### src/rtl/fifo_pack_pkg.sv
// Shared types and default sizing for the FIFO read-side packer.
package fifo_pack_pkg;

  localparam int unsigned DIN_W_DEF = 8;
  localparam int unsigned RATIO_DEF = 4;
  localparam int unsigned LANE_W    = $clog2(RATIO_DEF + 1);

  typedef enum logic {FILL, DRAIN} state_e;

endpackage

### src/rtl/fifo_rd_packer.sv
// Pops entries from a one-cycle-latency FIFO read port and packs RATIO of them
// into a wide valid/ready beat; flush emits a partial word with a keep mask.
module fifo_rd_packer
  import fifo_pack_pkg::*;
#(
  parameter int unsigned DIN_W = DIN_W_DEF,
  parameter int unsigned RATIO = RATIO_DEF
) (
  input  logic                   clk,
  input  logic                   rst_n,
  input  logic                   fifo_empty,
  output logic                   fifo_rd_en,
  input  logic [DIN_W-1:0]       fifo_dout,
  input  logic                   flush,
  output logic                   flush_ack,
  output logic                   out_valid,
  input  logic                   out_ready,
  output logic [DIN_W*RATIO-1:0] out_data,
  output logic [RATIO-1:0]       out_keep,
  output logic [15:0]            words_out
);

  localparam int unsigned CNT_W = $clog2(RATIO + 1);
  localparam int unsigned IDX_W = $clog2(RATIO);

  state_e                         state_q, state_d;
  logic [CNT_W-1:0]               lane_cnt_q, lane_cnt_d;
  logic                           inflight_q;
  logic [RATIO-1:0][DIN_W-1:0]    pack_q, pack_d;
  logic                           out_valid_q, out_valid_d;
  logic [DIN_W*RATIO-1:0]         out_data_q, out_data_d;
  logic [RATIO-1:0]               out_keep_q, out_keep_d;
  logic                           flush_ack_q, flush_ack_d;
  logic [15:0]                    words_q, words_d;
  logic [CNT_W-1:0]               pending;
  logic                           out_free;
  logic                           xfer;
  logic                           drain_done;

  // Lanes already claimed, counting the read whose data lands next cycle.
  assign pending  = lane_cnt_q + CNT_W'(inflight_q);
  assign out_free = !out_valid_q || out_ready;

  // Gated by rst_n so no read strobe escapes while the block is held in reset.
  assign fifo_rd_en = rst_n && (state_q == FILL) && !fifo_empty &&
                      (pending < CNT_W'(RATIO));

  always_comb begin
    state_d     = state_q;
    lane_cnt_d  = lane_cnt_q;
    pack_d      = pack_q;
    out_valid_d = out_valid_q;
    out_data_d  = out_data_q;
    out_keep_d  = out_keep_q;
    flush_ack_d = 1'b0;
    words_d     = words_q;
    xfer        = 1'b0;
    drain_done  = 1'b0;

    if (out_valid_q && out_ready) begin
      words_d     = words_q + 16'd1;
      out_valid_d = 1'b0;
    end

    if (inflight_q) begin
      pack_d[IDX_W'(lane_cnt_q)] = fifo_dout;
      lane_cnt_d                 = lane_cnt_q + CNT_W'(1);
    end

    case (state_q)
      FILL: begin
        xfer = out_free && (lane_cnt_q == CNT_W'(RATIO));
        if (flush) state_d = DRAIN;
      end
      DRAIN: begin
        if (!inflight_q) begin
          if (lane_cnt_q == '0) begin
            drain_done = 1'b1;
          end else if (out_free) begin
            xfer       = 1'b1;
            drain_done = 1'b1;
          end
        end
      end
      default: state_d = FILL;
    endcase

    if (drain_done) begin
      state_d     = FILL;
      flush_ack_d = 1'b1;
    end

    // Cleared pack lanes guarantee unused lanes of a partial word read as zero.
    if (xfer) begin
      out_valid_d = 1'b1;
      out_data_d  = pack_q;
      for (int unsigned i = 0; i < RATIO; i++) begin
        out_keep_d[i] = (CNT_W'(i) < lane_cnt_q);
      end
      lane_cnt_d = '0;
      pack_d     = '0;
    end
  end

  always_ff @(posedge clk or negedge rst_n) begin
    if (!rst_n) begin
      state_q     <= FILL;
      lane_cnt_q  <= '0;
      inflight_q  <= 1'b0;
      pack_q      <= '0;
      out_valid_q <= 1'b0;
      out_data_q  <= '0;
      out_keep_q  <= '0;
      flush_ack_q <= 1'b0;
      words_q     <= '0;
    end else begin
      state_q     <= state_d;
      lane_cnt_q  <= lane_cnt_d;
      inflight_q  <= fifo_rd_en;
      pack_q      <= pack_d;
      out_valid_q <= out_valid_d;
      out_data_q  <= out_data_d;
      out_keep_q  <= out_keep_d;
      flush_ack_q <= flush_ack_d;
      words_q     <= words_d;
    end
  end

  assign out_valid = out_valid_q;
  assign out_data  = out_data_q;
  assign out_keep  = out_keep_q;
  assign flush_ack = flush_ack_q;
  assign words_out = words_q;

endmodule

### config.mk
export PLATFORM = asap7
export DESIGN_NAME = fifo_rd_packer
export DESIGN_NICKNAME = d
export VERILOG_FILES = /design/src/rtl/fifo_pack_pkg.sv /design/src/rtl/fifo_rd_packer.sv
export SDC_FILE = /design/constraint.sdc
export NUM_CORES = 1
export LEC_CHECK = 0
export BUFFER_PORTS_ARGS = -buffer_cell BUFx2_ASAP7_75t_R
export CORE_UTILIZATION = 40
export CORNER = TC
export CTS_BUF_LIST = BUFx4_ASAP7_75t_R
export CTS_CLUSTER_DIAMETER = 15
export DETAILED_ROUTE_END_ITERATION = 8
export PLACE_DENSITY_LB_ADDON = 0.15
export SLEW_MARGIN = 10
export SYNTH_ARGS = -nofsm -noshare
export SYNTH_HDL_FRONTEND = slang
export SYNTH_SLANG_ARGS = --single-unit
### constraint.sdc
# times in ps, capacitances in fF
create_clock -name clk -period 290 [get_ports clk]
set_input_delay 14.5 -clock clk [delete_from_list [all_inputs] [get_ports clk]]
set_output_delay 14.5 -clock clk [all_outputs]
set_load 1 [all_outputs]
==> flow_metrics.env, run 1 <==
export IMPL_status="finished, final reports clean"
export IMPL_worstSkewPairLatency_ps=65
export IMPL_clk_pin_slew_ps=27
export IMPL_period_needed_ps=277
export IMPL_start_util_pct=41.3
export IMPL_synthCells=375
export IMPL_htreeDepth=3
export IMPL_cts_sinks=91
export IMPL_areaGrowthSynthToFinish_pct=24.9
export IMPL_grt_start_max_net_pins=52
export IMPL_fp_coreArea_um2=144
export IMPL_critPathLaunchType="register"
export IMPL_cp_max_fo=3
export IMPL_wl_um=1150
export IMPL_ant_nets=0
export IMPL_powerDensity_nw_per_um2=22600
export IMPL_tritoncts="built"
export IMPL_end_kind="output port"
export IMPL_fmax_mhz=3610
export IMPL_gp_congestion=0.522
export IMPL_dieArea_um2=202
export IMPL_drive_above_1_share_pct=32.5
export IMPL_gr_total_overflow=0
export IMPL_die_h_um=14.2
export IMPL_post_dp_hpwl_um=776
export IMPL_min_path_type="input port to register"
export IMPL_seqCellArea_um2=34.5
export IMPL_layout_nets=578
export IMPL_antenna_diode_count=0
export IMPL_critPathKind="register to output port"
export IMPL_ir_worst_vdd_mv=5.95
export IMPL_required_ps=276
export IMPL_multiInputGateArea_um2=20.4
export IMPL_synth_warnings=1
export IMPL_synth_area_um2=59.6
export IMPL_fin_util_pct=51.6
export IMPL_die_w_um=14.2
export IMPL_drv_cap=0
export IMPL_hold_viol=0
export IMPL_yosysTopAreaCell="DFFASRHQNx1"
export IMPL_rsz0062_at_grt="no"
export IMPL_grt_pass1_wl_um=1910
export IMPL_setup_viol=0
export IMPL_r2r_cells=6
export IMPL_fin_crit_sh_pct=95.4
export IMPL_drc_errors=0
export IMPL_boundaryPins=68
export IMPL_finClkSkew_ps=4.53
export IMPL_crit_arrival_ps=262
export IMPL_postLayoutCellArea_um2=74.5
export IMPL_hold_depth=3
export IMPL_wl_per_cell_um=1.75
export IMPL_r2r_setup_slack_ps=16
export IMPL_worst_slew_pin_slew_ps=177
export IMPL_track_usage_pct=7.51
export IMPL_io_buffers=67
export IMPL_std_cell_rows=44
export IMPL_dr_first_iter_drc_count=112
export IMPL_finalPower_mw=1.68
export IMPL_synth_area_top_cells="DFFASRHQNx1 (58%), AOI21x1 (7.0%), OA211x2 (6.3%), AND3x1 (5.4%), NAND2x1 (4.8%)"
export IMPL_via_per_inst=6.13
export IMPL_ys_ff_latch=91
export IMPL_ys_types=23
export IMPL_grt_pass1_vias=3991
export IMPL_r2r_end="pack_q[27]"
export IMPL_min_to="pack_q[28]"
export IMPL_syn_area_per_cell_um2=0.159
export IMPL_yosys_area_top_type_share_pct=57.8
export IMPL_root_buffer="BUFx4"
export IMPL_drt_first_pass_iters=3
export IMPL_worstHoldStart="fifo_dout[4]"
export IMPL_numCtsBuffers=9
export IMPL_dpl_cell_area_um2=70.7
export IMPL_fill_cells=763
export IMPL_drv_slew=0
export IMPL_vias=4034
export IMPL_clockBufferDepth=2
export IMPL_ys_seq_area_share_pct=57.8
export IMPL_slew_headroom_pct=44.8
export IMPL_rr_startpoint="lane_cnt_q[1]"
export IMPL_leakagePower_nw=45.7
-- cells by family (layout without fill, tap and decap cells) --
family	Yosys count	count (layout)	share of synthesized area, %
simple gates	101	101	15.3
other cells	1	91	0.0733
buf+inv	89	194	7.87
xor+xnor	14	14	3.81
compound gates	79	79	15.1
flops	91	91	57.8
-- layer usage --
layer  vias to the layer above  wire (um)  track usage (%)  share of wire, %
M7                           -          0                0                 0
M6                           0          0                0                 0
M5                           0         48             3.12               4.2
M4                          54         76             2.23               6.6
M3                         169        579             14.9                50
M2                        2306        445             16.7                39
M1                        1505          -                -                 -
-- worst max-delay path, cell delays in order, from the launching register on --
cell and delay [ps]:
DFFASRHQNx1 70, OR3x1 38, XNOR2x2 34, AND4x1 35, BUFx3 20
-- worst max path at each step --
stage,end,from,slack (ps),cells after the start
finish,fifo_rd_en,lane_cnt_q[0],13,4
global route,fifo_rd_en,lane_cnt_q[1],1,4
CTS,fifo_rd_en,lane_cnt_q[1],-3,5
detailed placement,words_out[10],words_out[3],20,4
global placement,words_out[10],words_out[3],25,4
floorplan,words_out[15],words_out[4],20,4
-- synthesized netlist by cell type --
| cell | instances |
|---|---|
| AND2x2 | 4 |
| AND3x1 | 37 |
| AND4x1 | 2 |
| AO21x1 | 5 |
| AOI21x1 | 36 |
| BUFx2 | 26 |
| BUFx3 | 1 |
| DFFASRHQNx1 | 91 |
| INVx1 | 62 |
| NAND2x1 | 33 |
| NOR2x1 | 5 |
| NOR3x1 | 1 |
| OA211x2 | 32 |
| OA21x2 | 3 |
| OAI21x1 | 3 |
| OR2x2 | 2 |
| OR3x1 | 10 |
| OR4x1 | 3 |
| OR5x1 | 4 |
| TIEHIx1 | 1 |
| XNOR2x1 | 2 |
| XNOR2x2 | 11 |
| XOR2x2 | 1 |
-- what timing repair did --
| item | in CTS | in global routing |
|---|---|---|
| hold endpoints to repair | 128 | 14 |
| cloned | 0 | 0 |
| gates resized for setup | 1 | 0 |
| endpoints found under the setup margin | 1 | 1 |
| setup buffers | 5 | 0 |
| hold buffers | 22 | 7 |
-- placed cells by master, fill, tap and decap left out, drive strengths merged --
cell	instances
AND3	37
OA211	32
OR3	10
OAI21	3
INV	69
AND2	4
XNOR2	13
BUF	125
OR2	2
OR5	4
NAND2	33
DFFASRHQN	91
OA21	3
TIEHI	91
AOI21	36
OR4	3
AND4	2
AO21	5
NOR2	5
XOR2	1
NOR3	1
-- power by group --
group / internal, mW / switching, mW / total [mW]
logic: 0.402 / 0.404 / 0.806
clock network: 0.0634 / 0.123 / 0.186
registers: 0.573 / 0.120 / 0.693
-- area by class of cell --
cell class	instances	share of cell area (%)
Clock inverter	7	0.607
Tap cell	88	3.45
Tie cell	91	5.34
Sequential cell	91	46.3
Multi-Input combinational cell	194	27.4
Inverter	62	3.64
Timing Repair Buffer	116	12.0
Clock buffer	9	1.23
-- registers in the layout (all words and copies together), names as in the netlist --
register,count
words_out,16
lane_cnt_q,3
inflight_q,1
pack_q,32
state_q,1
out_valid,1
out_data,32
out_keep,4
flush_ack,1
-- per-stage QoR --
| step | worst slack [ps] | hold slack [ps] | std cells | TNS (ps) |
|---|---|---|---|---|
| 6_report | 13.2 | 6.59 | 658 | 0 |
| 5_1_grt | 1.03 | 1.00 | 658 | 0 |
| 4_1_cts | -2.95 | 0.204 | 653 | -2.95 |
| 3_5_place_dp | 20.3 | 37.7 | 610 | 0 |
| 3_3_place_gp | 25.4 | 36.8 | 610 | 0 |
| 2_1_floorplan | 20.2 | -6.66 | 465 | 0 |
(Power assumes the default switching activity.)
==> inputs of run 2 (changes only) <==
CORE_UTILIZATION = 59   (was 40)
GPL_TIMING_DRIVEN = 1   (was unset)
==> flow_metrics.env, run 2 (synthesis gave the netlist of run 1 again) <==
export IMPL_dr_first_iter_drc_count=165
export IMPL_fin_tns_setup_ps=0
export IMPL_finClkSkew_ps=3.96
export IMPL_final_cells=628
export IMPL_boundaryPins=68
export IMPL_pre_cts_slack_ps=23.4
export IMPL_drc_errors=0
export IMPL_drv_cap=0
export IMPL_wl_um=1070
export IMPL_critPathKind="register to output port"
export IMPL_critPathMaxStageDelay_ps=69
export IMPL_grt_pass1_vias=3842
export IMPL_p_sw_share_pct=38.2
export IMPL_p_clk_share_pct=11.6
export IMPL_fin_crit_sh_pct=95.0
export IMPL_power_switching_uw=643
export IMPL_powerDensity_nw_per_um2=23000
export IMPL_min_path_type="input port to asynchronous set/reset pin"
export IMPL_drt_first_pass_iters=5
export IMPL_crit_arrival_ps=261
export IMPL_drv_slew=0
export IMPL_violations="hold timing"
export IMPL_r2r_end="pack_q[15]"
export IMPL_required_ps=276
export IMPL_tritoncts="built"
export IMPL_fmax_mhz=3630
export IMPL_setup_viol=0
export IMPL_drive_above_1_share_pct=30.8
export IMPL_critPathLaunchType="register"
export IMPL_combPwrFrac_pct=46.8
export IMPL_rr_startpoint="lane_cnt_q[1]"
export IMPL_via_per_inst=6.36
export IMPL_whs_ps=-2.59
export IMPL_power_frac_seq_pct=41.6
export IMPL_worst_slack_ps=14.4
export IMPL_wl_m4_um=105
export IMPL_dpl_cell_area_um2=70.0
export IMPL_status="complete, but fails checks"
export IMPL_numCtsBuffers=9
export IMPL_root_buffer="BUFx4"
export IMPL_r2r_cells=6
export IMPL_final_cell_mix="DFFASRHQNx1 (91), TIEHIx1 (91), BUFx2 (84), INVx1 (62), AND3x1 (37)"
export IMPL_r2r_setup_slack_ps=21
export IMPL_drt_m2_wl_um=372
export IMPL_areaGrowthSynthToFinish_pct=22.6
export IMPL_dp_cells=591
export IMPL_worst_slew_pin_slew_ps=203
export IMPL_ir_worst_vdd_mv=8.04
export IMPL_hold_viol=6
export IMPL_crit_chain="OR3x1 > XNOR2x2 > AND4x1 > BUFx2"
export IMPL_antenna_diode_count=0
export IMPL_end_kind="output port"
export IMPL_period_needed_ps=276
export IMPL_postLayoutCellArea_um2=73.1
export IMPL_die_w_um=12.1
export IMPL_std_cell_rows=36
export IMPL_wl_per_cell_um=1.71
export IMPL_fp_coreArea_um2=97.1
export IMPL_cts_sinks=91
export IMPL_ant_nets=0
export IMPL_rsz0062_at_grt="no"
export IMPL_start_util_pct=61.4
export IMPL_p_int_mw=1.04
export IMPL_leakagePower_nw=44.8
export IMPL_wl_m3_um=560
export IMPL_clockBufferDepth=2
export IMPL_finalPower_mw=1.68
export IMPL_worstSkewPairLatency_ps=63
export IMPL_grt_pass1_wl_um=1810
export IMPL_die_h_um=12.1
export IMPL_io_buffers=67
export IMPL_gp_congestion=0.525
export IMPL_grt_start_max_net_pins=92
export IMPL_layout_nets=564
export IMPL_clk_pin_slew_ps=27
export IMPL_htreeDepth=3
export IMPL_gr_total_overflow=0
export IMPL_slew_headroom_pct=36.7
export IMPL_post_dp_hpwl_um=715
export IMPL_cp_max_fo=3
export IMPL_vias=3997
export IMPL_cts_resized=0
export IMPL_track_usage_pct=9.33
export IMPL_dieArea_um2=145
export IMPL_cp_slowest_cell="DFFASRHQNx1"
-- run 2: changes by cell type in the layout (fill, tap and decap cells not counted), sizes merged --
cell	change
INV	-2
BUF	-12
-- run 2: routing by layer --
layer	part of all wire (%)	up-vias	global-route usage, %
M1	-	1477	-
M2	35	2191	21.3
M3	52	282	19.6
M4	9.8	47	2.06
M5	3.1	0	2.69
M6	0	0	0
M7	0	-	0
-- run 2: power groups by stage --
stage | combinational [mW] | sequential, mW | clock (mW)
3_3_place_gp | 0.764 | 0.709 | 0
2_1_floorplan | 0.611 | 0.692 | 0
3_5_place_dp | 0.775 | 0.712 | 0
5_1_grt | 0.832 | 0.710 | 0.207
6_report | 0.786 | 0.699 | 0.196
4_1_cts | 0.794 | 0.698 | 0.197
-- run 2: cell type report --
cell class / count / area [um2]
Fill cell: 522 / 24.0
Clock inverter: 5 / 0.350
Clock buffer: 11 / 1.12
Timing Repair Buffer: 102 / 7.93
Tie cell: 91 / 3.98
Sequential cell: 91 / 34.5
Tap cell: 72 / 2.10
Multi-Input combinational cell: 194 / 20.4
Inverter: 62 / 2.71
-- run 2: critical path: cells and delay by family (launching register included) --
kind	cells	cell delay (ps)
xor gates and xnor gates	1	34
buffers and inverters	1	21
DFF	1	69
and+or+nand+nor	2	73
-- run 2: worst max-delay path by stage --
| stage | from | end | depth (start not counted) |
|---|---|---|---|
| floorplan | words_out[4] | words_out[15] | 4 |
| global placement | words_out[5] | words_out[15] | 4 |
| detailed placement | words_out[5] | words_out[15] | 4 |
| CTS | lane_cnt_q[1] | fifo_rd_en | 5 |
| global route | lane_cnt_q[0] | fifo_rd_en | 4 |
| finish | lane_cnt_q[1] | fifo_rd_en | 4 |
-- run 2: through the flow --
step           hold WS (ps)  utilization, %
2_1_floorplan         -6.66               -
3_3_place_gp           37.0            72.1
3_5_place_dp           37.1            72.1
4_1_cts               0.934            75.4
5_1_grt               0.130            75.3
6_report              -2.59            75.3
-- run 2: timing repair --
action | in CTS | in global routing
endpoints found under the hold margin | 127 | 1
setup buffers | 5 | 0
hold buffers | 17 | 1
setup endpoints to repair | 1 | 1
